**config.mk**
```make
export PLATFORM = asap7
export DESIGN_NAME = ex_stage_flat
export DESIGN_NICKNAME = d
export VERILOG_FILES = /design/src/rtl/ex_pkg.sv /design/src/rtl/ex_stage_if.sv /design/src/rtl/muldiv_unit.sv /design/src/rtl/ex_stage.sv /design/src/flat_wrapper.sv
export SDC_FILE = /design/constraint.sdc
export NUM_CORES = 1
export LEC_CHECK = 0
export BUFFER_PORTS_ARGS = -buffer_cell BUFx3_ASAP7_75t_R
export CAP_MARGIN = 15
export CORE_MARGIN = 1
export CORE_UTILIZATION = 63
export CORNER = TC
export DETAILED_ROUTE_END_ITERATION = 7
export PLACE_DENSITY_LB_ADDON = 0.1
export SLEW_MARGIN = 15
export SYNTH_ARGS = -nofsm -noshare
export SYNTH_HDL_FRONTEND = slang
export SYNTH_HIERARCHICAL = 1
export SYNTH_MINIMUM_KEEP_SIZE = 0
export SYNTH_SLANG_ARGS = --single-unit
```
**constraint.sdc**
```tcl
# times in ps, capacitances in fF
create_clock -name Clk -period 820 [get_ports Clk]
set_clock_uncertainty 5 [all_clocks]
set_input_delay 41 -clock Clk [delete_from_list [all_inputs] [get_ports Clk]]
set_output_delay 41 -clock Clk [all_outputs]
set_load 5 [all_outputs]
```
**src/rtl/ex_pkg.sv**
```systemverilog
// Shared definitions for the MIPS execute stage.
// - ALU operation codes carried on ID_ALUOp
// - Multiply/divide FSM state encoding
// - Default datapath width
package ex_pkg;

  localparam int unsigned DefaultDataW = 32;

  localparam logic [4:0] AluAdd   = 5'd0;
  localparam logic [4:0] AluSub   = 5'd1;
  localparam logic [4:0] AluAnd   = 5'd2;
  localparam logic [4:0] AluOr    = 5'd3;
  localparam logic [4:0] AluXor   = 5'd4;
  localparam logic [4:0] AluNor   = 5'd5;
  localparam logic [4:0] AluSlt   = 5'd6;
  localparam logic [4:0] AluSltu  = 5'd7;
  localparam logic [4:0] AluSll   = 5'd8;
  localparam logic [4:0] AluSrl   = 5'd9;
  localparam logic [4:0] AluSra   = 5'd10;
  localparam logic [4:0] AluLui   = 5'd11;
  localparam logic [4:0] AluMult  = 5'd12;
  localparam logic [4:0] AluMultu = 5'd13;
  localparam logic [4:0] AluDiv   = 5'd14;
  localparam logic [4:0] AluDivu  = 5'd15;
  localparam logic [4:0] AluMfhi  = 5'd16;
  localparam logic [4:0] AluMflo  = 5'd17;

  typedef enum logic [0:0] {
    MdIdle,
    MdBusy
  } md_state_e;

  // MULT/MULTU/DIV/DIVU
  function automatic logic is_muldiv(input logic [4:0] op);
    return (op >= AluMult) && (op <= AluDivu);
  endfunction

  // MFHI/MFLO
  function automatic logic is_hilo_read(input logic [4:0] op);
    return (op == AluMfhi) || (op == AluMflo);
  endfunction

endpackage

```
**src/rtl/ex_stage_if.sv**
```systemverilog
// ID/EX -> EX/MEM bundle of the execute stage.
// master: decode side (drives ID_*, observes EX_*).
// slave : execute stage (observes ID_*, drives EX_*).
interface ex_stage_if #(
  parameter int unsigned DATA_W     = 32,
  parameter int unsigned REG_ADDR_W = 5
);
  logic                  ID_Valid;
  logic [4:0]            ID_ALUOp;
  logic [DATA_W-1:0]     ID_OpA;
  logic [DATA_W-1:0]     ID_OpB;
  logic [4:0]            ID_Shamt;
  logic [1:0]            ID_WB;
  logic [1:0]            ID_M;
  logic [DATA_W-1:0]     ID_StoreData;
  logic [REG_ADDR_W-1:0] ID_WriteReg;

  logic                  EX_Stall;
  logic                  EX_Valid;
  logic [1:0]            EX_WB;
  logic [1:0]            EX_M;
  logic [DATA_W-1:0]     EX_ALUResult;
  logic [DATA_W-1:0]     EX_StoreData;
  logic                  EX_RegWrite;
  logic [REG_ADDR_W-1:0] EX_WriteReg;
  logic [DATA_W-1:0]     EX_WriteData;

  modport master (
    output ID_Valid, ID_ALUOp, ID_OpA, ID_OpB, ID_Shamt, ID_WB, ID_M, ID_StoreData, ID_WriteReg,
    input  EX_Stall, EX_Valid, EX_WB, EX_M, EX_ALUResult, EX_StoreData, EX_RegWrite,
           EX_WriteReg, EX_WriteData
  );

  modport slave (
    input  ID_Valid, ID_ALUOp, ID_OpA, ID_OpB, ID_Shamt, ID_WB, ID_M, ID_StoreData, ID_WriteReg,
    output EX_Stall, EX_Valid, EX_WB, EX_M, EX_ALUResult, EX_StoreData, EX_RegWrite,
           EX_WriteReg, EX_WriteData
  );

endinterface

```
**src/rtl/muldiv_unit.sv**
```systemverilog
// Iterative multiply/divide unit holding HI/LO.
// Ports: clk_i, rst_ni (async active-low), start_i (accept op_i/a_i/b_i),
//        busy_o (iterating), hi_o/lo_o (architectural HI/LO).
// One operation takes DATA_W iterations; HI/LO update on the last one.
module muldiv_unit import ex_pkg::*; #(
  parameter int unsigned DATA_W = DefaultDataW
) (
  input  logic              clk_i,
  input  logic              rst_ni,
  input  logic              start_i,
  input  logic [4:0]        op_i,
  input  logic [DATA_W-1:0] a_i,
  input  logic [DATA_W-1:0] b_i,
  output logic              busy_o,
  output logic [DATA_W-1:0] hi_o,
  output logic [DATA_W-1:0] lo_o
);

  localparam int unsigned     CntW    = $clog2(DATA_W);
  localparam logic [CntW-1:0] LastCnt = CntW'(DATA_W - 1);

  md_state_e         state_q, state_d;
  logic [CntW-1:0]   cnt_q, cnt_d;
  logic              is_div_q, is_div_d;
  logic              neg_res_q, neg_res_d;
  logic              neg_rem_q, neg_rem_d;
  logic              dbz_q, dbz_d;
  logic [DATA_W-1:0] acc_hi_q, acc_hi_d;
  logic [DATA_W-1:0] acc_lo_q, acc_lo_d;
  logic [DATA_W-1:0] opb_q, opb_d;
  logic [DATA_W-1:0] a_raw_q, a_raw_d;
  logic [DATA_W-1:0] hi_q, hi_d;
  logic [DATA_W-1:0] lo_q, lo_d;

  logic                sgn_op, div_op;
  logic [DATA_W-1:0]   mul_add;
  logic [DATA_W:0]     mul_sum;
  logic [DATA_W:0]     div_tmp;
  logic [DATA_W+1:0]   div_diff;
  logic [2*DATA_W-1:0] prod;

  function automatic logic [DATA_W-1:0] mag(input logic [DATA_W-1:0] v, input logic sgn);
    return (sgn && v[DATA_W-1]) ? -v : v;
  endfunction

  always_comb begin
    state_d   = state_q;
    cnt_d     = cnt_q;
    is_div_d  = is_div_q;
    neg_res_d = neg_res_q;
    neg_rem_d = neg_rem_q;
    dbz_d     = dbz_q;
    acc_hi_d  = acc_hi_q;
    acc_lo_d  = acc_lo_q;
    opb_d     = opb_q;
    a_raw_d   = a_raw_q;
    hi_d      = hi_q;
    lo_d      = lo_q;
    sgn_op    = (op_i == AluMult) || (op_i == AluDiv);
    div_op    = (op_i == AluDiv) || (op_i == AluDivu);
    mul_add   = '0;
    mul_sum   = '0;
    div_tmp   = '0;
    div_diff  = '0;
    prod      = '0;

    case (state_q)
      MdIdle: begin
        if (start_i) begin
          state_d   = MdBusy;
          cnt_d     = '0;
          is_div_d  = div_op;
          // Work on magnitudes; signs are restored when the result is written.
          acc_hi_d  = '0;
          acc_lo_d  = mag(a_i, sgn_op);
          opb_d     = mag(b_i, sgn_op);
          neg_res_d = sgn_op && (a_i[DATA_W-1] ^ b_i[DATA_W-1]);
          neg_rem_d = sgn_op && a_i[DATA_W-1];
          dbz_d     = div_op && (b_i == '0);
          a_raw_d   = a_i;
        end
      end
      MdBusy: begin
        cnt_d = cnt_q + 1'b1;
        if (is_div_q) begin
          // Restoring step: shift next dividend bit into the partial remainder.
          div_tmp  = {acc_hi_q, acc_lo_q[DATA_W-1]};
          div_diff = {1'b0, div_tmp} - {2'b00, opb_q};
          if (!div_diff[DATA_W+1]) begin
            acc_hi_d = div_diff[DATA_W-1:0];
            acc_lo_d = {acc_lo_q[DATA_W-2:0], 1'b1};
          end else begin
            acc_hi_d = div_tmp[DATA_W-1:0];
            acc_lo_d = {acc_lo_q[DATA_W-2:0], 1'b0};
          end
        end else begin
          // Shift-add: multiplier bits consumed from acc_lo LSB, product shifts in at top.
          mul_add  = acc_lo_q[0] ? opb_q : '0;
          mul_sum  = {1'b0, acc_hi_q} + {1'b0, mul_add};
          acc_hi_d = mul_sum[DATA_W:1];
          acc_lo_d = {mul_sum[0], acc_lo_q[DATA_W-1:1]};
        end

        if (cnt_q == LastCnt) begin
          state_d = MdIdle;
          cnt_d   = '0;
          if (is_div_q) begin
            if (dbz_q) begin
              lo_d = '1;
              hi_d = a_raw_q;
            end else begin
              lo_d = neg_res_q ? -acc_lo_d : acc_lo_d;
              hi_d = neg_rem_q ? -acc_hi_d : acc_hi_d;
            end
          end else begin
            prod = {acc_hi_d, acc_lo_d};
            if (neg_res_q) prod = -prod;
            hi_d = prod[2*DATA_W-1:DATA_W];
            lo_d = prod[DATA_W-1:0];
          end
        end
      end
      default: state_d = MdIdle;
    endcase
  end

  always_ff @(posedge clk_i or negedge rst_ni) begin
    if (!rst_ni) begin
      state_q   <= MdIdle;
      cnt_q     <= '0;
      is_div_q  <= 1'b0;
      neg_res_q <= 1'b0;
      neg_rem_q <= 1'b0;
      dbz_q     <= 1'b0;
      acc_hi_q  <= '0;
      acc_lo_q  <= '0;
      opb_q     <= '0;
      a_raw_q   <= '0;
      hi_q      <= '0;
      lo_q      <= '0;
    end else begin
      state_q   <= state_d;
      cnt_q     <= cnt_d;
      is_div_q  <= is_div_d;
      neg_res_q <= neg_res_d;
      neg_rem_q <= neg_rem_d;
      dbz_q     <= dbz_d;
      acc_hi_q  <= acc_hi_d;
      acc_lo_q  <= acc_lo_d;
      opb_q     <= opb_d;
      a_raw_q   <= a_raw_d;
      hi_q      <= hi_d;
      lo_q      <= lo_d;
    end
  end

  assign busy_o = (state_q == MdBusy);
  assign hi_o   = hi_q;
  assign lo_o   = lo_q;

endmodule

```
**src/rtl/ex_stage.sv**
```systemverilog
// MIPS execute stage: single-cycle ALU/shifter, iterative MUL/DIV (muldiv_unit),
// HI/LO hazard stall and the EX/MEM pipeline register.
// Ports: Clk, Rst_n (async active-low), bus (ex_stage_if.slave: ID_* in, EX_* out).
module ex_stage import ex_pkg::*; #(
  parameter int unsigned DATA_W     = DefaultDataW,
  parameter int unsigned REG_ADDR_W = 5
) (
  input logic       Clk,
  input logic       Rst_n,
  ex_stage_if.slave bus
);

  logic [4:0]        op;
  logic [DATA_W-1:0] opa, opb;
  logic              md_busy, md_start, stall, issue, rw_ok;
  logic [DATA_W-1:0] md_hi, md_lo, alu_res;

  logic                  valid_q, valid_d;
  logic [1:0]            wb_q, wb_d;
  logic [1:0]            m_q, m_d;
  logic [DATA_W-1:0]     res_q, res_d;
  logic [DATA_W-1:0]     sd_q, sd_d;
  logic [REG_ADDR_W-1:0] wr_q, wr_d;

  assign op  = bus.ID_ALUOp;
  assign opa = bus.ID_OpA;
  assign opb = bus.ID_OpB;

  // Only instructions touching HI/LO wait for the unit; everything else flows past it.
  assign stall    = md_busy && bus.ID_Valid && (is_muldiv(op) || is_hilo_read(op));
  assign issue    = bus.ID_Valid && !stall;
  assign md_start = issue && is_muldiv(op);
  assign rw_ok    = (op <= AluLui) || is_hilo_read(op);

  muldiv_unit #(
    .DATA_W (DATA_W)
  ) u_muldiv (
    .clk_i   (Clk),
    .rst_ni  (Rst_n),
    .start_i (md_start),
    .op_i    (op),
    .a_i     (opa),
    .b_i     (opb),
    .busy_o  (md_busy),
    .hi_o    (md_hi),
    .lo_o    (md_lo)
  );

  always_comb begin
    alu_res = '0;
    case (op)
      AluAdd:  alu_res = opa + opb;
      AluSub:  alu_res = opa - opb;
      AluAnd:  alu_res = opa & opb;
      AluOr:   alu_res = opa | opb;
      AluXor:  alu_res = opa ^ opb;
      AluNor:  alu_res = ~(opa | opb);
      AluSlt:  alu_res = {{(DATA_W-1){1'b0}}, $signed(opa) < $signed(opb)};
      AluSltu: alu_res = {{(DATA_W-1){1'b0}}, opa < opb};
      AluSll:  alu_res = opb << bus.ID_Shamt;
      AluSrl:  alu_res = opb >> bus.ID_Shamt;
      AluSra:  alu_res = $unsigned($signed(opb) >>> bus.ID_Shamt);
      AluLui:  alu_res = {opb[DATA_W/2-1:0], {(DATA_W/2){1'b0}}};
      AluMfhi: alu_res = md_hi;
      AluMflo: alu_res = md_lo;
      default: alu_res = '0;
    endcase
  end

  // Stalled or empty slots load an all-zero bubble.
  always_comb begin
    valid_d = 1'b0;
    wb_d    = 2'b00;
    m_d     = 2'b00;
    res_d   = '0;
    sd_d    = '0;
    wr_d    = '0;
    if (issue) begin
      valid_d = 1'b1;
      wb_d    = {bus.ID_WB[1] && rw_ok, bus.ID_WB[0]};
      m_d     = bus.ID_M;
      res_d   = alu_res;
      sd_d    = bus.ID_StoreData;
      wr_d    = bus.ID_WriteReg;
    end
  end

  always_ff @(posedge Clk or negedge Rst_n) begin
    if (!Rst_n) begin
      valid_q <= 1'b0;
      wb_q    <= 2'b00;
      m_q     <= 2'b00;
      res_q   <= '0;
      sd_q    <= '0;
      wr_q    <= '0;
    end else begin
      valid_q <= valid_d;
      wb_q    <= wb_d;
      m_q     <= m_d;
      res_q   <= res_d;
      sd_q    <= sd_d;
      wr_q    <= wr_d;
    end
  end

  assign bus.EX_Stall     = stall;
  assign bus.EX_Valid     = valid_q;
  assign bus.EX_WB        = wb_q;
  assign bus.EX_M         = m_q;
  assign bus.EX_ALUResult = res_q;
  assign bus.EX_StoreData = sd_q;
  assign bus.EX_RegWrite  = valid_q && wb_q[1];
  assign bus.EX_WriteReg  = wr_q;
  assign bus.EX_WriteData = res_q;

endmodule
```
**src/flat_wrapper.sv**
```systemverilog
// flat-port wrapper written by rule: the top's interface ports become plain ports
module ex_stage_flat import ex_pkg::*;
#(
  parameter int unsigned DATA_W     = DefaultDataW,
  parameter int unsigned REG_ADDR_W = 5
)
  (Clk, Rst_n, bus_ID_Valid, bus_ID_ALUOp, bus_ID_OpA, bus_ID_OpB, bus_ID_Shamt, bus_ID_WB, bus_ID_M, bus_ID_StoreData, bus_ID_WriteReg, bus_EX_Stall, bus_EX_Valid, bus_EX_WB, bus_EX_M, bus_EX_ALUResult, bus_EX_StoreData, bus_EX_RegWrite, bus_EX_WriteReg, bus_EX_WriteData);
  ex_stage_if #(.DATA_W(DATA_W), .REG_ADDR_W(REG_ADDR_W)) bus_i ();
  input logic Clk;
  input logic Rst_n;
  input wire logic [$bits(bus_i.ID_Valid)-1:0] bus_ID_Valid;
  input wire logic [$bits(bus_i.ID_ALUOp)-1:0] bus_ID_ALUOp;
  input wire logic [$bits(bus_i.ID_OpA)-1:0] bus_ID_OpA;
  input wire logic [$bits(bus_i.ID_OpB)-1:0] bus_ID_OpB;
  input wire logic [$bits(bus_i.ID_Shamt)-1:0] bus_ID_Shamt;
  input wire logic [$bits(bus_i.ID_WB)-1:0] bus_ID_WB;
  input wire logic [$bits(bus_i.ID_M)-1:0] bus_ID_M;
  input wire logic [$bits(bus_i.ID_StoreData)-1:0] bus_ID_StoreData;
  input wire logic [$bits(bus_i.ID_WriteReg)-1:0] bus_ID_WriteReg;
  output wire logic [$bits(bus_i.EX_Stall)-1:0] bus_EX_Stall;
  output wire logic [$bits(bus_i.EX_Valid)-1:0] bus_EX_Valid;
  output wire logic [$bits(bus_i.EX_WB)-1:0] bus_EX_WB;
  output wire logic [$bits(bus_i.EX_M)-1:0] bus_EX_M;
  output wire logic [$bits(bus_i.EX_ALUResult)-1:0] bus_EX_ALUResult;
  output wire logic [$bits(bus_i.EX_StoreData)-1:0] bus_EX_StoreData;
  output wire logic [$bits(bus_i.EX_RegWrite)-1:0] bus_EX_RegWrite;
  output wire logic [$bits(bus_i.EX_WriteReg)-1:0] bus_EX_WriteReg;
  output wire logic [$bits(bus_i.EX_WriteData)-1:0] bus_EX_WriteData;
  assign bus_i.ID_Valid = bus_ID_Valid;
  assign bus_i.ID_ALUOp = bus_ID_ALUOp;
  assign bus_i.ID_OpA = bus_ID_OpA;
  assign bus_i.ID_OpB = bus_ID_OpB;
  assign bus_i.ID_Shamt = bus_ID_Shamt;
  assign bus_i.ID_WB = bus_ID_WB;
  assign bus_i.ID_M = bus_ID_M;
  assign bus_i.ID_StoreData = bus_ID_StoreData;
  assign bus_i.ID_WriteReg = bus_ID_WriteReg;
  assign bus_EX_Stall = bus_i.EX_Stall;
  assign bus_EX_Valid = bus_i.EX_Valid;
  assign bus_EX_WB = bus_i.EX_WB;
  assign bus_EX_M = bus_i.EX_M;
  assign bus_EX_ALUResult = bus_i.EX_ALUResult;
  assign bus_EX_StoreData = bus_i.EX_StoreData;
  assign bus_EX_RegWrite = bus_i.EX_RegWrite;
  assign bus_EX_WriteReg = bus_i.EX_WriteReg;
  assign bus_EX_WriteData = bus_i.EX_WriteData;
  ex_stage #(.DATA_W(DATA_W), .REG_ADDR_W(REG_ADDR_W)) u_core (.Clk(Clk), .Rst_n(Rst_n), .bus(bus_i));
endmodule
```
======== Yosys cells after proc, flatten, opt, wreduce, memory -nomap -nowiden ========
Cells that the tools add are included.
word-level totals
  register bits ........................... 276
  input port bits ......................... 118
  output and inout port bits .............. 108
  logic and storage cells ................. 114
operators by class
  add/subtract/negate cells ............... 10
  magnitude comparators ................... 5
  equality and inequality tests ........... 18
  shifts and indexed selects .............. 3
  muxes and demuxes ....................... 33
  bitwise logic cells ..................... 6
  reductions and logical operators ........ 21
operator list
  operator                                       count
  2-to-1 mux 32 bit                              18
  case mux 32 bit (14 select lines)              1
  negation 32 bit                                4
  case mux 32 bit (2 select lines)               2
  less-than comparator 32 bit                    2
  2-to-1 mux 64 bit                              1
  negation 64 bit                                1
  == test 5 x 4 -> 1 bit, second input constant  7
  subtractor 33 x 32 -> 34 bit                   1
  adder 32 x 32 -> 33 bit                        1
  adder 32 bit                                   1
  bitwise AND 32 bit                             1
  zero test 32 bit                               1
  NOT 32 bit                                     1
  bitwise OR 32 bit                              1
  left shift 32 x 5 -> 32 bit                    1
  >> shifter 32 x 5 -> 32 bit                    1
  >>> shifter 32 x 5 -> 32 bit                   1
  subtractor 32 bit                              1
  bitwise XOR 32 bit                             1
  == test 5 x 3 -> 1 bit, second input constant  4
  == test 5 bit, second input constant           3
  2-to-1 mux 5 bit                               3
  logical AND 1 bit                              11
  16 further kinds                               27

======== Depth between registers and ports, before layout ========
  depth after elaboration ................. 9
  depth in mapped cells ................... 20
  gate-level depth less buffers ........... 18

======== Hierarchy ========
The synthesis kept the hierarchy.
by module, submodules not included
  module       instances  cells an instance  area an instance (um2)  seq. area each (um2)
  muldiv_unit  1          2593               325.469                 76.574
  ex_stage     1          1910               210.987                 28.052

======== Worst setup path after synthesis ========
No wires, ideal clock.
  kind .................................... register to register
  start point ............................. register u_core.u_muldiv.acc_lo_q[0]
  end point ............................... register u_core.u_muldiv.hi_q[29], in the netlist u_core/u_muldiv/hi_o[29]
  setup time .............................. 27.9 ps
  data arrival time ....................... 717.7 ps
  data required time ...................... 787.1 ps
  path slack .............................. 69.4 ps
  stages on the path, launching flop included .. 21
  buffers on the path ..................... 4
  period minus slack after synthesis ...... 750.6 ps
  cells stage by stage .................... DFFASRHQNx1 -> BUFx2 -> BUFx2 -> BUFx2 -> BUFx2 -> OR2x2 -> FAx1 -> AND2x2 -> AO32x1 -> OA21x2 -> OA21x2 -> OA22x2 -> OA33x2 -> OA31x2 -> NAND2x1 -> AND3x1 -> AND5x1 -> AO31x2 -> XNOR2x2 -> OA21x2 -> AOI22x1
on the way
  word-level cells in the longest chain between the ends .. 8
  elaborated cells on any way between the ends .. 12
  classes of those cells .................. 3 x add/sub; 9 x mux
ends and longest elaborated chain
  what                      RTL line            text
  start: declaration        muldiv_unit.sv:29   logic [DATA_W-1:0] acc_lo_q, acc_lo_d;
  start signal: assignment  muldiv_unit.sv:149  acc_lo_q <= acc_lo_d;
  2-to-1 mux 32 bit         muldiv_unit.sv:98   mul_add = acc_lo_q[0] ? opb_q : '0;
  adder 32 x 32 -> 33 bit   muldiv_unit.sv:99   mul_sum = {1'b0, acc_hi_q} + {1'b0, mul_add};
  2-to-1 mux 32 bit         muldiv_unit.sv:85   if (is_div_q) begin
  2-to-1 mux 32 bit         muldiv_unit.sv:67   case (state_q)
  negation 32 bit           muldiv_unit.sv:113  hi_d = neg_rem_q ? -acc_hi_d : acc_hi_d;
  2-to-1 mux 32 bit         muldiv_unit.sv:113
  2-to-1 mux 32 bit         muldiv_unit.sv:108  if (dbz_q) begin
  2-to-1 mux 32 bit *       muldiv_unit.sv:107  if (is_div_q) begin
  end signal: assignment    muldiv_unit.sv:152  hi_q <= hi_d;
  end: declaration          muldiv_unit.sv:32   logic [DATA_W-1:0] hi_q, hi_d;
Mark *: on every way between the ends. The rest lies on a longest branch, timed or not. The select of a mux whose other input is x is not followed.
A chain may end at the register's enable or synchronous reset.

======== Worst setup path in the final report ========
  start point ............................. register u_core.u_muldiv.acc_hi_q[12]
  end point ............................... register u_core.u_muldiv.hi_q[29], in the netlist u_core/u_muldiv/hi_o[29]
on the way
  word-level cells in the longest chain between the ends .. 8
  elaborated cells on any way between the ends .. 14
  classes of those cells .................. 4 x add/sub; 10 x mux
ends and longest elaborated chain
  what                          RTL line            text
  start: declaration            muldiv_unit.sv:28   logic [DATA_W-1:0] acc_hi_q, acc_hi_d;
  start signal: assignment      muldiv_unit.sv:148  acc_hi_q <= acc_hi_d;
  subtractor 33 x 32 -> 34 bit  muldiv_unit.sv:88   div_diff = {1'b0, div_tmp} - {2'b00, opb_q};
  2-to-1 mux 32 bit             muldiv_unit.sv:89   if (!div_diff[DATA_W+1]) begin
  2-to-1 mux 32 bit             muldiv_unit.sv:85
  2-to-1 mux 32 bit             muldiv_unit.sv:67
  negation 32 bit               muldiv_unit.sv:113
  2-to-1 mux 32 bit             muldiv_unit.sv:113
  2-to-1 mux 32 bit             muldiv_unit.sv:108
  2-to-1 mux 32 bit *           muldiv_unit.sv:107
Marked as above.

==> flow_summary.yaml <==
synthesis:
  synth_cell_types: 47
  synth_seq_cells: 276
  yosys.area.top_type: "DFFASRHQNx1"
  synthesis.area_um2: 536.5
  synthFlopType: "DFFASRHQNx1"
  synthCells: 4503
  synth.avg_cell_area_um2: 0.1191
  synthTopCellsByArea: "DFFASRHQNx1 20%, AO21x1 7.7%, XNOR2x2 7.3%"
  async_flop_share: 1.000
  synth_top_area_frac: 0.1950
  seq_area_frac_synth: 0.1950
  yosys_warnings: 34
setup_path:
  reg2reg_to: "u_core/u_muldiv/hi_o[29]"
  critPathMaxFanout: 18
  worst_setup_path_end_kind: "flop"
  max_stage_delay_ps: 96
  path_class: "flop to flop"
  path_cells: "INVx2, OA211x2, OR4x1, OA211x2, AOI21x1, OA21x2, OA21x2, OA31x2, OA211x2, AND3x1, AND5x1, AO31x2, XNOR2x2, OA21x2, AOI22x1"
  critPathTopFamily: "compound AO/OA/AOI/OAI gates"
  r2r-start: "u_core/u_muldiv/acc_hi_q[12]"
  r2r_slack_ps: 61
  path_buf_inv: 1
  critPathSlowestCell: "DFFASRHQNx1"
  crit_required_ps: 883
  worst-r2r-cell-count: 15
  critPathArrivalTime_ps: 823
  cp-start-kind: "flop"
timing:
  tightest_slew_ps: 292.3
  setup_total_negative_slack_ps: 0
  hold_violations: 0
  final-setup-viol-count: 0
  whs_ps: 3.668
  min_period_over_period: 0.9262
  maxSlewHeadroom: 0.08662
  timing.fmax_ghz: 1.317
  rsz0062_at_grt: "no"
  slew_viol_final: 0
  fin_crit_ps: 759.4
pwr:
  p_leak_nw: 450.4
  powerDensity_mw_per_mm2: 7584
  ir_drop_uv: 3683
clock_network:
  cts_tree: "built"
  hold_buffers: 180
  cts_root_buffer: "BUFx8"
  cts.sinks: 276
  clockBufferDepth: 3
  postCtsSetupBuffers: 0
  clkSlewWorstSetupHoldPaths_ps: 18
  insertion_delay_ps: 96
  cts_buffers: 19
  cts.htree.levels: 1
worst_hold_path:
  min_to: "u_core/u_muldiv/a_raw_q[10]"
  whs_path_depth: 3
  hold_start: "bus_ID_OpA[10]"
  min_path_type: "input port to flop"
detailed_routing:
  drt_iter0_drc: 1642
  first_pass_iters: 5
  ant_nets: 0
  wl_per_cell_um: 3.394
  vias: 48460
  drc_errors: 0
  routed_wl_um: 17560
  via_per_inst: 9.365
layout:
  seq_area_um2: 104.6
  final_util: 0.6860
  antennaDiodeCount: 0
  final_cell_mix: "472 x AO21x1, 350 x AND2x2, 342 x INVx1"
  finalNetCount: 5017
  n_fill_cell: 4782
  mostFrequentLayoutCell: "AO21x1"
  syn2layout_area_growth_pct: 7.534
  drive_above_1_share: 0.4018
  multi_input_area_um2: 387.3
outcome:
  status: "completed"
global_route:
  grt_max_degree: 127
  track_usage: 0.2068
  grt_pass1_wl_um: 24740
  grt_pass1_vias: 39800
  overflow: 0
die:
  core_area_um2: 840.9
  die_w_um: 31.18
  io_pins: 226
  initial_core_util: 0.6380
  die_y_um: 31.18
  rows: 107
  dieArea_um2: 972.2
placed_design:
  hpwl_um: 13220
  portBuffers: 225
  place.gp.congestion: 0.7095
job:
  cap_violations: 0
worst max path at each step:
stage	slack [ps]	to	from	cells past startpoint
detailed placement	82	u_core/u_muldiv/hi_o[29]	u_core/u_muldiv/acc_hi_q[12]	15
CTS	68	u_core/u_muldiv/hi_o[29]	u_core/u_muldiv/acc_hi_q[12]	15
global placement	92	u_core/u_muldiv/hi_o[29]	u_core/u_muldiv/acc_hi_q[12]	15
floorplan	69	u_core/u_muldiv/hi_o[29]	u_core/u_muldiv/acc_lo_q[0]	20
finish	61	u_core/u_muldiv/hi_o[29]	u_core/u_muldiv/acc_hi_q[12]	15
global route	39	u_core/u_muldiv/hi_o[29]	u_core/u_muldiv/acc_hi_q[12]	15
cells by family after synthesis:
group / Yosys count / synth area share
flops: 276 / 0.1950
xor+xnor: 343 / 0.1026
buf+inv: 733 / 0.08284
fa+ha+maj: 80 / 0.02025
other cells: 2 / 0.0001631
simple gates: 1501 / 0.2551
compound gates: 1568 / 0.3440
per-stage QoR:
step | instance area [µm²] | worst slack [ps] | total power [mW] | cells
2_1_floorplan | 548.4 | 69.45 | 3.491 | 4777
3_3_place_gp | 553.9 | 92.40 | 3.922 | 4955
3_5_place_dp | 553.9 | 82.09 | 3.939 | 4955
4_1_cts | 576.1 | 68.08 | 4.301 | 5168
5_1_grt | 576.9 | 38.62 | 4.472 | 5174
6_report | 576.9 | 60.55 | 4.375 | 5174
metal layers:
metal / up-vias / wire length, µm / GRT usage / part of all wire
M7: - / 0 / 0 / 0
M6: 0 / 26 / 0 / 0.0015
M5: 20 / 500 / 0.03627 / 0.028
M4: 432 / 3729 / 0.1007 / 0.21
M3: 5497 / 7991 / 0.3979 / 0.46
M2: 25920 / 5315 / 0.4804 / 0.30
M1: 16590 / - / - / -
worst register-to-register path, stage delays in order, from the launching register on:
cell and delay [ps]:
DFFASRHQNx1 96, INVx2 40, OA211x2 53, OR4x1 38
OA211x2 52, AOI21x1 26, OA21x2 55, OA21x2 73
OA31x2 51, OA211x2 32, AND3x1 44, AND5x1 63
AO31x2 30, XNOR2x2 36, OA21x2 24, AOI22x1 14
power breakdown:
part | total, mW | internal [mW] | switching, mW | leakage (nW)
registers | 0.711 | 0.533 | 0.178 | 45.8
logic | 3.32 | 1.58 | 1.74 | 393
clock network | 0.346 | 0.168 | 0.178 | 11.6
total | 4.37 | 2.28 | 2.09 | 450
state kept, by name (all words and copies together) (netlist names), 32 cells and up:
name	flops
u_core/bus.EX_ALUResult	32
u_core/u_muldiv/opb_q	32
u_core/u_muldiv/lo_o	32
u_core/bus.EX_StoreData	32
u_core/u_muldiv/hi_o	32
u_core/u_muldiv/acc_hi_q	32
u_core/u_muldiv/a_raw_q	32
u_core/u_muldiv/acc_lo_q	32
final cells by class:
cell class	instances	share of cell area
clock buffer	21	0.01046
clock inverter	12	0.005131
inverter	346	0.02636
multi-input combinational	3492	0.6714
sequential	276	0.1814
tap	268	0.01355
tie	276	0.02093
timing repair buffer	483	0.07082
synthesized netlist by cell type (all sizes together), types with 18 or more instances:
cell       number
OR2           113
AOI21          84
AND3          210
OA211         181
OA21          265
OAI21         107
OR3           200
DFFASRHQN     276
AOI211         51
XOR2           96
OA22           26
AND4           65
NAND2         249
AND5           29
MAJ            75
OR4            54
NOR3           18
XNOR2         247
OA31           22
AO32           77
AND2          350
NOR2          183
AO31           30
AO21          472
BUF           387
AO221          72
AOI22          49
AO22           54
INV           346
No activity file was read; power rests on OpenSTA's default activity.
